File: src/rtl/mem_access_unit.sv
// Load/store stage: checks alignment, issues one 64-bit bus transaction per access,
// lane-shifts store data and extracts/extends load data, reports RISC-V fault causes.
module mem_access_unit #(
    parameter int XLEN = 64
) (
    input  logic            clk,
    input  logic            reset_n,
    input  logic            req_valid,
    output logic            req_ready,
    input  logic            req_is_store,
    input  logic [1:0]      req_size,
    input  logic            req_unsigned,
    input  logic [XLEN-1:0] req_addr,
    input  logic [XLEN-1:0] req_wdata,
    output logic            bus_req_valid,
    input  logic            bus_req_ready,
    output logic [XLEN-1:0] bus_addr,
    output logic            bus_we,
    output logic [7:0]      bus_wstrb,
    output logic [XLEN-1:0] bus_wdata,
    input  logic            bus_rsp_valid,
    input  logic            bus_rsp_error,
    input  logic [XLEN-1:0] bus_rdata,
    output logic            done_valid,
    input  logic            done_ready,
    output logic [XLEN-1:0] done_data,
    output logic            done_fault,
    output logic [3:0]      done_cause,
    output logic [XLEN-1:0] done_tval
);

    typedef enum logic [1:0] {
        S_IDLE,
        S_REQ,
        S_WAIT,
        S_DONE
    } state_t;

    state_t r_state;
    state_t w_next_state;

    logic            r_is_store;
    logic [1:0]      r_size;
    logic            r_unsigned;
    logic [XLEN-1:0] r_addr;

    logic [XLEN-1:0] r_bus_addr;
    logic            r_bus_we;
    logic [7:0]      r_bus_wstrb;
    logic [XLEN-1:0] r_bus_wdata;

    logic            r_done_valid;
    logic [XLEN-1:0] r_done_data;
    logic            r_done_fault;
    logic [3:0]      r_done_cause;
    logic [XLEN-1:0] r_done_tval;

    logic            w_misaligned;
    logic [7:0]      w_size_strb;
    logic [XLEN-1:0] w_wdata_rep;
    logic [5:0]      w_req_shift;
    logic [5:0]      w_rsp_shift;
    logic [7:0]      w_wstrb;
    logic [XLEN-1:0] w_wdata;
    logic [XLEN-1:0] w_rdata_shifted;
    logic [XLEN-1:0] w_load_data;

    assign w_req_shift     = {req_addr[2:0], 3'b000};
    assign w_rsp_shift     = {r_addr[2:0], 3'b000};
    assign w_wstrb         = w_size_strb << req_addr[2:0];
    assign w_wdata         = w_wdata_rep << w_req_shift;
    assign w_rdata_shifted = bus_rdata >> w_rsp_shift;

    // Store data is replicated across lanes first so the shift lands it on the addressed bytes.
    always_comb begin
        w_misaligned = 1'b0;
        w_size_strb  = 8'h00;
        w_wdata_rep  = '0;
        case (req_size)
            2'd0: begin
                w_misaligned = 1'b0;
                w_size_strb  = 8'h01;
                w_wdata_rep  = {(XLEN/8){req_wdata[7:0]}};
            end
            2'd1: begin
                w_misaligned = req_addr[0];
                w_size_strb  = 8'h03;
                w_wdata_rep  = {(XLEN/16){req_wdata[15:0]}};
            end
            2'd2: begin
                w_misaligned = |req_addr[1:0];
                w_size_strb  = 8'h0F;
                w_wdata_rep  = {(XLEN/32){req_wdata[31:0]}};
            end
            default: begin
                w_misaligned = |req_addr[2:0];
                w_size_strb  = 8'hFF;
                w_wdata_rep  = req_wdata;
            end
        endcase
    end

    always_comb begin
        w_load_data = '0;
        case (r_size)
            2'd0: w_load_data = r_unsigned ? {{(XLEN-8){1'b0}}, w_rdata_shifted[7:0]}
                                           : {{(XLEN-8){w_rdata_shifted[7]}}, w_rdata_shifted[7:0]};
            2'd1: w_load_data = r_unsigned ? {{(XLEN-16){1'b0}}, w_rdata_shifted[15:0]}
                                           : {{(XLEN-16){w_rdata_shifted[15]}}, w_rdata_shifted[15:0]};
            2'd2: w_load_data = r_unsigned ? {{(XLEN-32){1'b0}}, w_rdata_shifted[31:0]}
                                           : {{(XLEN-32){w_rdata_shifted[31]}}, w_rdata_shifted[31:0]};
            default: w_load_data = w_rdata_shifted;
        endcase
    end

    always_ff @(posedge clk or negedge reset_n) begin
        if (!reset_n) begin
            r_state <= S_IDLE;
        end else begin
            r_state <= w_next_state;
        end
    end

    always_comb begin
        w_next_state  = r_state;
        req_ready     = 1'b0;
        bus_req_valid = 1'b0;
        case (r_state)
            S_IDLE: begin
                req_ready = 1'b1;
                if (req_valid) begin
                    w_next_state = w_misaligned ? S_DONE : S_REQ;
                end
            end
            S_REQ: begin
                bus_req_valid = 1'b1;
                if (bus_req_ready) begin
                    w_next_state = S_WAIT;
                end
            end
            S_WAIT: begin
                if (bus_rsp_valid) begin
                    w_next_state = S_DONE;
                end
            end
            S_DONE: begin
                if (done_ready) begin
                    w_next_state = S_IDLE;
                end
            end
        endcase
    end

    // Responses arriving in REQ or DONE are ignored because only the WAIT arm samples them.
    always_ff @(posedge clk or negedge reset_n) begin
        if (!reset_n) begin
            r_is_store   <= 1'b0;
            r_size       <= 2'd0;
            r_unsigned   <= 1'b0;
            r_addr       <= '0;
            r_bus_addr   <= '0;
            r_bus_we     <= 1'b0;
            r_bus_wstrb  <= 8'h00;
            r_bus_wdata  <= '0;
            r_done_valid <= 1'b0;
            r_done_data  <= '0;
            r_done_fault <= 1'b0;
            r_done_cause <= 4'd0;
            r_done_tval  <= '0;
        end else begin
            case (r_state)
                S_IDLE: begin
                    if (req_valid) begin
                        r_is_store <= req_is_store;
                        r_size     <= req_size;
                        r_unsigned <= req_unsigned;
                        r_addr     <= req_addr;
                        if (w_misaligned) begin
                            r_done_valid <= 1'b1;
                            r_done_data  <= '0;
                            r_done_fault <= 1'b1;
                            r_done_cause <= req_is_store ? 4'd6 : 4'd4;
                            r_done_tval  <= req_addr;
                        end else begin
                            r_bus_addr  <= {req_addr[XLEN-1:3], 3'b000};
                            r_bus_we    <= req_is_store;
                            r_bus_wstrb <= req_is_store ? w_wstrb : 8'h00;
                            r_bus_wdata <= req_is_store ? w_wdata : '0;
                        end
                    end
                end
                S_REQ: begin
                    if (bus_req_ready) begin
                        r_bus_addr  <= '0;
                        r_bus_we    <= 1'b0;
                        r_bus_wstrb <= 8'h00;
                        r_bus_wdata <= '0;
                    end
                end
                S_WAIT: begin
                    if (bus_rsp_valid) begin
                        r_done_valid <= 1'b1;
                        if (bus_rsp_error) begin
                            r_done_data  <= '0;
                            r_done_fault <= 1'b1;
                            r_done_cause <= r_is_store ? 4'd7 : 4'd5;
                            r_done_tval  <= r_addr;
                        end else begin
                            r_done_data  <= r_is_store ? '0 : w_load_data;
                            r_done_fault <= 1'b0;
                            r_done_cause <= 4'd0;
                            r_done_tval  <= '0;
                        end
                    end
                end
                S_DONE: begin
                    if (done_ready) begin
                        r_done_valid <= 1'b0;
                        r_done_data  <= '0;
                        r_done_fault <= 1'b0;
                        r_done_cause <= 4'd0;
                        r_done_tval  <= '0;
                    end
                end
            endcase
        end
    end

    assign bus_addr   = r_bus_addr;
    assign bus_we     = r_bus_we;
    assign bus_wstrb  = r_bus_wstrb;
    assign bus_wdata  = r_bus_wdata;
    assign done_valid = r_done_valid;
    assign done_data  = r_done_data;
    assign done_fault = r_done_fault;
    assign done_cause = r_done_cause;
    assign done_tval  = r_done_tval;

endmodule
File: config.mk
export PLATFORM = asap7
export DESIGN_NAME = mem_access_unit
export DESIGN_NICKNAME = d
export VERILOG_FILES = /design/src/rtl/mem_access_unit.sv
export SDC_FILE = /design/constraint.sdc
export NUM_CORES = 1
export LEC_CHECK = 0
export BUFFER_PORTS_ARGS = -buffer_cell BUFx4_ASAP7_75t_R
export CORE_ASPECT_RATIO = 0.5
export CORE_MARGIN = 1.2
export CORE_UTILIZATION = 40
export CORNER = BC
export CTS_BUF_LIST = BUFx2_ASAP7_75t_R BUFx4_ASAP7_75t_R BUFx8_ASAP7_75t_R
export DETAILED_ROUTE_END_ITERATION = 10
export SLEW_MARGIN = 20
export SYNTH_ARGS = -nofsm -noshare
export SYNTH_HDL_FRONTEND = slang
export SYNTH_SLANG_ARGS = --single-unit
File: constraint.sdc
# times in ps, capacitances in fF
create_clock -name clk -period 685 [get_ports clk]
set_input_delay 137 -clock clk [delete_from_list [all_inputs] [get_ports clk]]
set_output_delay 137 -clock clk [all_outputs]
set_load 2 [all_outputs]
# After elaboration in Yosys (flattened, before gate mapping)
# Index checks and enable logic that the tools add are counted.
[word_totals]
in_bits = 203
register_bits = 341
[op_classes]
mux = 60
n_eq_ne = 13
n_reduce_logical = 11
shifts = 3
[op_table]
columns = ["op", "count"]
rows = [
  ["64-bit two-way mux", 19],
  ["64-bit one-hot mux with 3 select lines", 4],
  ["64-bit one-hot mux with 2 select lines", 2],
  ["64-bit by 6-bit left shift with 64-bit output", 1],
  ["64-bit by 6-bit right shift with 64-bit output", 1],
  ["8-bit two-way mux", 4],
  ["8-bit one-hot mux with 3 select lines", 1],
  ["4-bit two-way mux", 4],
  ["8-bit one-hot mux with 2 select lines", 1],
  ["2-bit two-way mux", 7],
  ["2-bit != test (second input constant)", 6],
  ["4-bit one-hot mux with 3 select lines", 1],
  ["1-bit two-way mux", 11],
  ["1-bit one-hot mux with 3 select lines", 3],
  ["2-bit == test (second input constant)", 4],
  ["2-bit one-hot mux with 4 select lines", 1],
  ["4-bit AND reduction", 2],
  ["8-bit by 3-bit left shift with 8-bit output", 1],
  ["2-bit by 1-bit == test with 1-bit output (second input constant)", 3],
  ["2-bit logical NOT", 3],
  ["5-bit AND reduction", 1],
  ["3-bit two-way mux", 1],
  ["3-bit nonzero test", 1],
  ["3-bit OR reduction", 1],
  ["other kinds (4)", 4],
]

# Depth between registers and ports, before layout
[logic_depth]
ltp_word = 7
ltp_mapped = 9
ltp_nobuf = 6

# Least setup slack after synthesis
# No wires, ideal clock.
[synth_timing]
kind = "input -> register"
start = "input req_size[1]"
end = "register r_bus_wdata[58], in the netlist bus_wdata[58]"
n_path_buf = 2
setup_slack_ps = 364.4
setup_time_ps = 14.9
path_stages = 8
t_arrival_ps = 305.7
cell_sequence = "BUFx3 -> OA211x2 -> OR2x2 -> AOI211x1 -> AND2x2 -> BUFx3 -> AND4x1 -> AO221x1"
[synth_between]
elab_chain_cells = 7
[synth_rtl]
columns = ["item", "line", "source"]
rows = [
  ["start, declared", "11", "input logic [1:0] req_size,"],
  ["2-bit == test, or another cell as far along", "79", "case (req_size)"],
  ["64-bit one-hot mux with 3 select lines", "79", ""],
  ["64-bit by 6-bit left shift with 64-bit output", "71", "assign w_wdata = w_wdata_rep << w_req_shift;"],
  ["64-bit two-way mux", "188", "r_bus_wdata <= req_is_store ? w_wdata : '0;"],
  ["64-bit two-way mux", "178", "if (w_misaligned) begin"],
  ["64-bit two-way mux", "173", "if (req_valid) begin"],
  ["64-bit one-hot mux with 2 select lines", "171", "case (r_state)"],
  ["end signal, assigned", "188", ""],
  ["end, declared", "50", "logic [XLEN-1:0] r_bus_wdata;"],
]
# Several ways; a longest one is shown, not always the timed one. The select of a mux whose other input is x is not followed.
# A chain may end at the register's enable or synchronous reset.

# Worst setup path after layout
[layout_timing]
start = "input req_size[1]"
end = "register r_bus_addr[31], in the netlist bus_addr[31]"
[layout_between]
elab_chain_cells = 4
[layout_rtl]
columns = ["item", "line", "source"]
rows = [
  ["2-bit == test, or another cell as far along", "79", ""],
  ["1-bit one-hot mux with 3 select lines (*)", "79", ""],
  ["2-bit != test (no line) (*)", "-", ""],
  ["4-bit AND reduction (no line) (*)", "-", ""],
  ["end signal, assigned", "185", "r_bus_addr <= {req_addr[XLEN-1:3], 3'b000};"],
  ["end, declared", "47", "logic [XLEN-1:0] r_bus_addr;"],
]
# Every way passes the cells marked *; elsewhere a longest branch is shown, timed or not.

==> impl_metrics.env <==
export IMPL_status="completed"
export IMPL_cts_htree_levels=2
export IMPL_dieArea_sq_um=877.3
export IMPL_path_max_fanout=91
export IMPL_synth_top_area_share_pct=43.40
export IMPL_row_count=70
export IMPL_synth_fa_ha_area_share_pct=0
export IMPL_syn_area_per_cell_sq_um=0.1335
export IMPL_regArea_sq_um=127.4
export IMPL_portBuffers=471
export IMPL_crit_type="in -> reg"
export IMPL_avgRoutedWirePerCell_um=2.851
export IMPL_p_leak_nw=178.9
export IMPL_critPathArrivalTime_ps=517
export IMPL_period_share_pct=67.14
export IMPL_maxCapViolCount=0
export IMPL_grt_max_degree=105
export IMPL_vdd_drop_max_uv=4319
export IMPL_diodes=0
export IMPL_ant_nets=0
export IMPL_slew_viol_final=0
export IMPL_path_buf_inv=2
export IMPL_hpwl_mm=6.320
export IMPL_layout_drive_gt1_share_pct=31.96
export IMPL_final_cell_count_no_fill=3080
export IMPL_critPathSlowestCell="OR4x2"
export IMPL_synth_simple_area_share_pct=19.14
export IMPL_fill_cells=3951
export IMPL_grt_pass1_wl_mm=12.89
export IMPL_yosysTopAreaCell="DFFASRHQNx1"
export IMPL_via_per_inst=7.791
export IMPL_multi_input_area_sq_um=137.8
export IMPL_clk_pin_slew_worst_paths_ps=12
export IMPL_drt_iter0_markers=708
export IMPL_ys_dominant_reg_cell="DFFASRHQNx1"
export IMPL_start_kind="input port"
export IMPL_synthDistinctLibCells=36
export IMPL_synth_warnings=1
export IMPL_timing_setup_tns_ps=0
export IMPL_rsz0062_at_grt="no"
export IMPL_required_ps=742
export IMPL_max_clock_path_buffers=3
export IMPL_synth_area_leaders="DFFASRHQNx1 (43%), AO21x1 (8.6%), AND3x1 (5.1%)"
export IMPL_nets=3083
export IMPL_finClkSkew_ps=4.146
export IMPL_ys_seq_area_share_pct=43.40
export IMPL_core_sq_um=722.6
export IMPL_end_kind="register"
export IMPL_synth_comb_area_leader="compound AO/OA/AOI/OAI gates"
export IMPL_clkSinkCount=336
export IMPL_synthTopCellsByCount="DFFASRHQNx1 (336), INVx1 (320), AO21x1 (288), BUFx2 (172), AND3x1 (171)"
export IMPL_grt_usage_pct=11.66
export IMPL_p_per_area_nw_per_um2=11920
export IMPL_start_util_pct=40.62
export IMPL_grt_pass1_vias=21690
export IMPL_post_cts_resized=0
export IMPL_synth_async_reset_ratio_pct=100.0
export IMPL_synth_seq_cells=336
export IMPL_cpPeakStageDelay_ps=98
export IMPL_cts_hold_buf=0
export IMPL_die_h_um=21.55
export IMPL_post_place_ws_ps=211.1
export IMPL_fmax_mhz=2174
export IMPL_synth_xor_area_share_pct=0
export IMPL_cts_tree="done"
export IMPL_syn_inst=2199
export IMPL_vias=24000
export IMPL_path_cells="BUFx4, OA211x2, OR4x2, BUFx3, AO21x1"
export IMPL_dp_cells=3014
export IMPL_synth_compound_area_share_pct=27.73
export IMPL_cts_buffers_inserted=38
export IMPL_area_growth_pct=22.48
export IMPL_ios=476
export IMPL_synthesis_area_sq_um=293.5
export IMPL_clock_root_buffer="BUFx8"
export IMPL_cts_post_setup_buffers_inserted=0
export IMPL_worst_pin_slew_ps=262.8
export IMPL_hold_class="reg -> reg"
export IMPL_setup_viol=0
export IMPL_critPathTopFamily="compound AO/OA/AOI/OAI gates"
export IMPL_drc_errors=0
export IMPL_hold_viol_final=0
export IMPL_period_needed_ps=459.9
export IMPL_wl_mm=8.780
export IMPL_clock_latency_ps=64
export IMPL_fp_dieW_um=40.71
export IMPL_gp_congestion=0.5832
export IMPL_maxSlewHeadroom_pct=17.88
export IMPL_grt_overflow=0
export IMPL_dr_pass1_iters=4
export IMPL_timing_final_ws_setup_ps=225.1
export IMPL_yosysMostFrequentCell="DFFASRHQNx1"
## state kept, by name, indices dropped and copies added, names as in the netlist
signal and cells:
done_data 64, r_state 2, bus_addr 61, bus_wstrb 8, done_tval 64, r_addr 64
r_size 2, r_is_store 1, done_valid 1, r_unsigned 1, bus_we 1, done_cause 3
bus_wdata 64
## per-layer routing
| layer | vias to the layer above | share of wire (%) | track usage [%] | routed length, um |
|---|---|---|---|---|
| M1 | 8528 | - | - | - |
| M2 | 13490 | 35 | 24.73 | 3073 |
| M4 | 481 | 7.5 | 2.588 | 660 |
| M5 | 4 | 6.1 | 3.750 | 536 |
| M7 | - | 0 | 0 | 0 |
| M6 | 0 | 0 | 0 | 0 |
| M3 | 1490 | 51 | 25.54 | 4510 |
## where the power goes
| group | internal (mW) | switching, mW |
|---|---|---|
| clock network | 0.319 | 0.271 |
| logic | 1.18 | 1.18 |
| registers | 1.14 | 0.198 |
## path summary, 6_finish.rpt
kind | cells after the start | from | slack (ps) | end
max | 5 | req_size[1] | 225 | bus_addr[31]
min | 1 | done_cause[0] | 39 | done_cause[0]
max reg2reg | 9 | r_state[1] | 267 | done_data[53]
min reg2reg | 1 | done_cause[0] | 39 | done_cause[0]
max in group asynchronous | 4 | reset_n | 427 | bus_wdata[33]
min in group asynchronous | 1 | reset_n | 65 | done_data[60]
## metrics by stage
step | power (mW) | util, % | area, sq um | hold slack [ps]
after floorplan | 3.003 | - | 308.3 | 37.16
after global placement | 3.687 | 48.36 | 349.5 | 38.56
after detailed placement | 3.698 | 48.36 | 349.5 | 38.65
after CTS | 4.286 | 49.66 | 358.8 | 38.96
after global routing | 4.434 | 49.74 | 359.4 | 40.09
final | 4.285 | 49.74 | 359.4 | 38.93
## worst register-to-register path, stage delays in order (launching register included)
cell and delay, ps:
DFFASRHQNx1 90, BUFx3 56, AND2x2 47, AO21x1 17, NAND2x1 17, AOI21x1 15
BUFx6f 30, BUFx6f 46, OA22x2 73, NAND2x1 8
## cell usage in the layout (no fill, tap or decap), drive strengths merged, types with 19 or more instances in the layout
master	instances
NOR2	118
DFFASRHQN	336
TIEHI	336
OA22	36
OAI22	71
AND2	119
INV	328
OA21	45
OR2	99
AND3	171
NAND2	99
AOI22	23
AO221	63
OA211	45
AO32	45
AOI21	23
OAI21	19
AO21	288
AO22	32
BUF	551
## cell families after synthesis
| family | count (synthesis) |
|---|---|
| buf+inv | 513 |
| simple gates | 637 |
| flops | 336 |
| compound gates | 711 |
| other cells | 2 |
## area by class of cell
cell class,instances,share of cell area [%]
clock buffers,58,2.426
clock inverters,6,0.1744
inverters,323,3.943
multi-input cells,1348,38.32
flip-flops and latches,336,35.44
well taps,176,1.428
tie cells,340,4.137
repair buffers,493,14.13
Note: power is estimated with default switching activity, not from simulation.
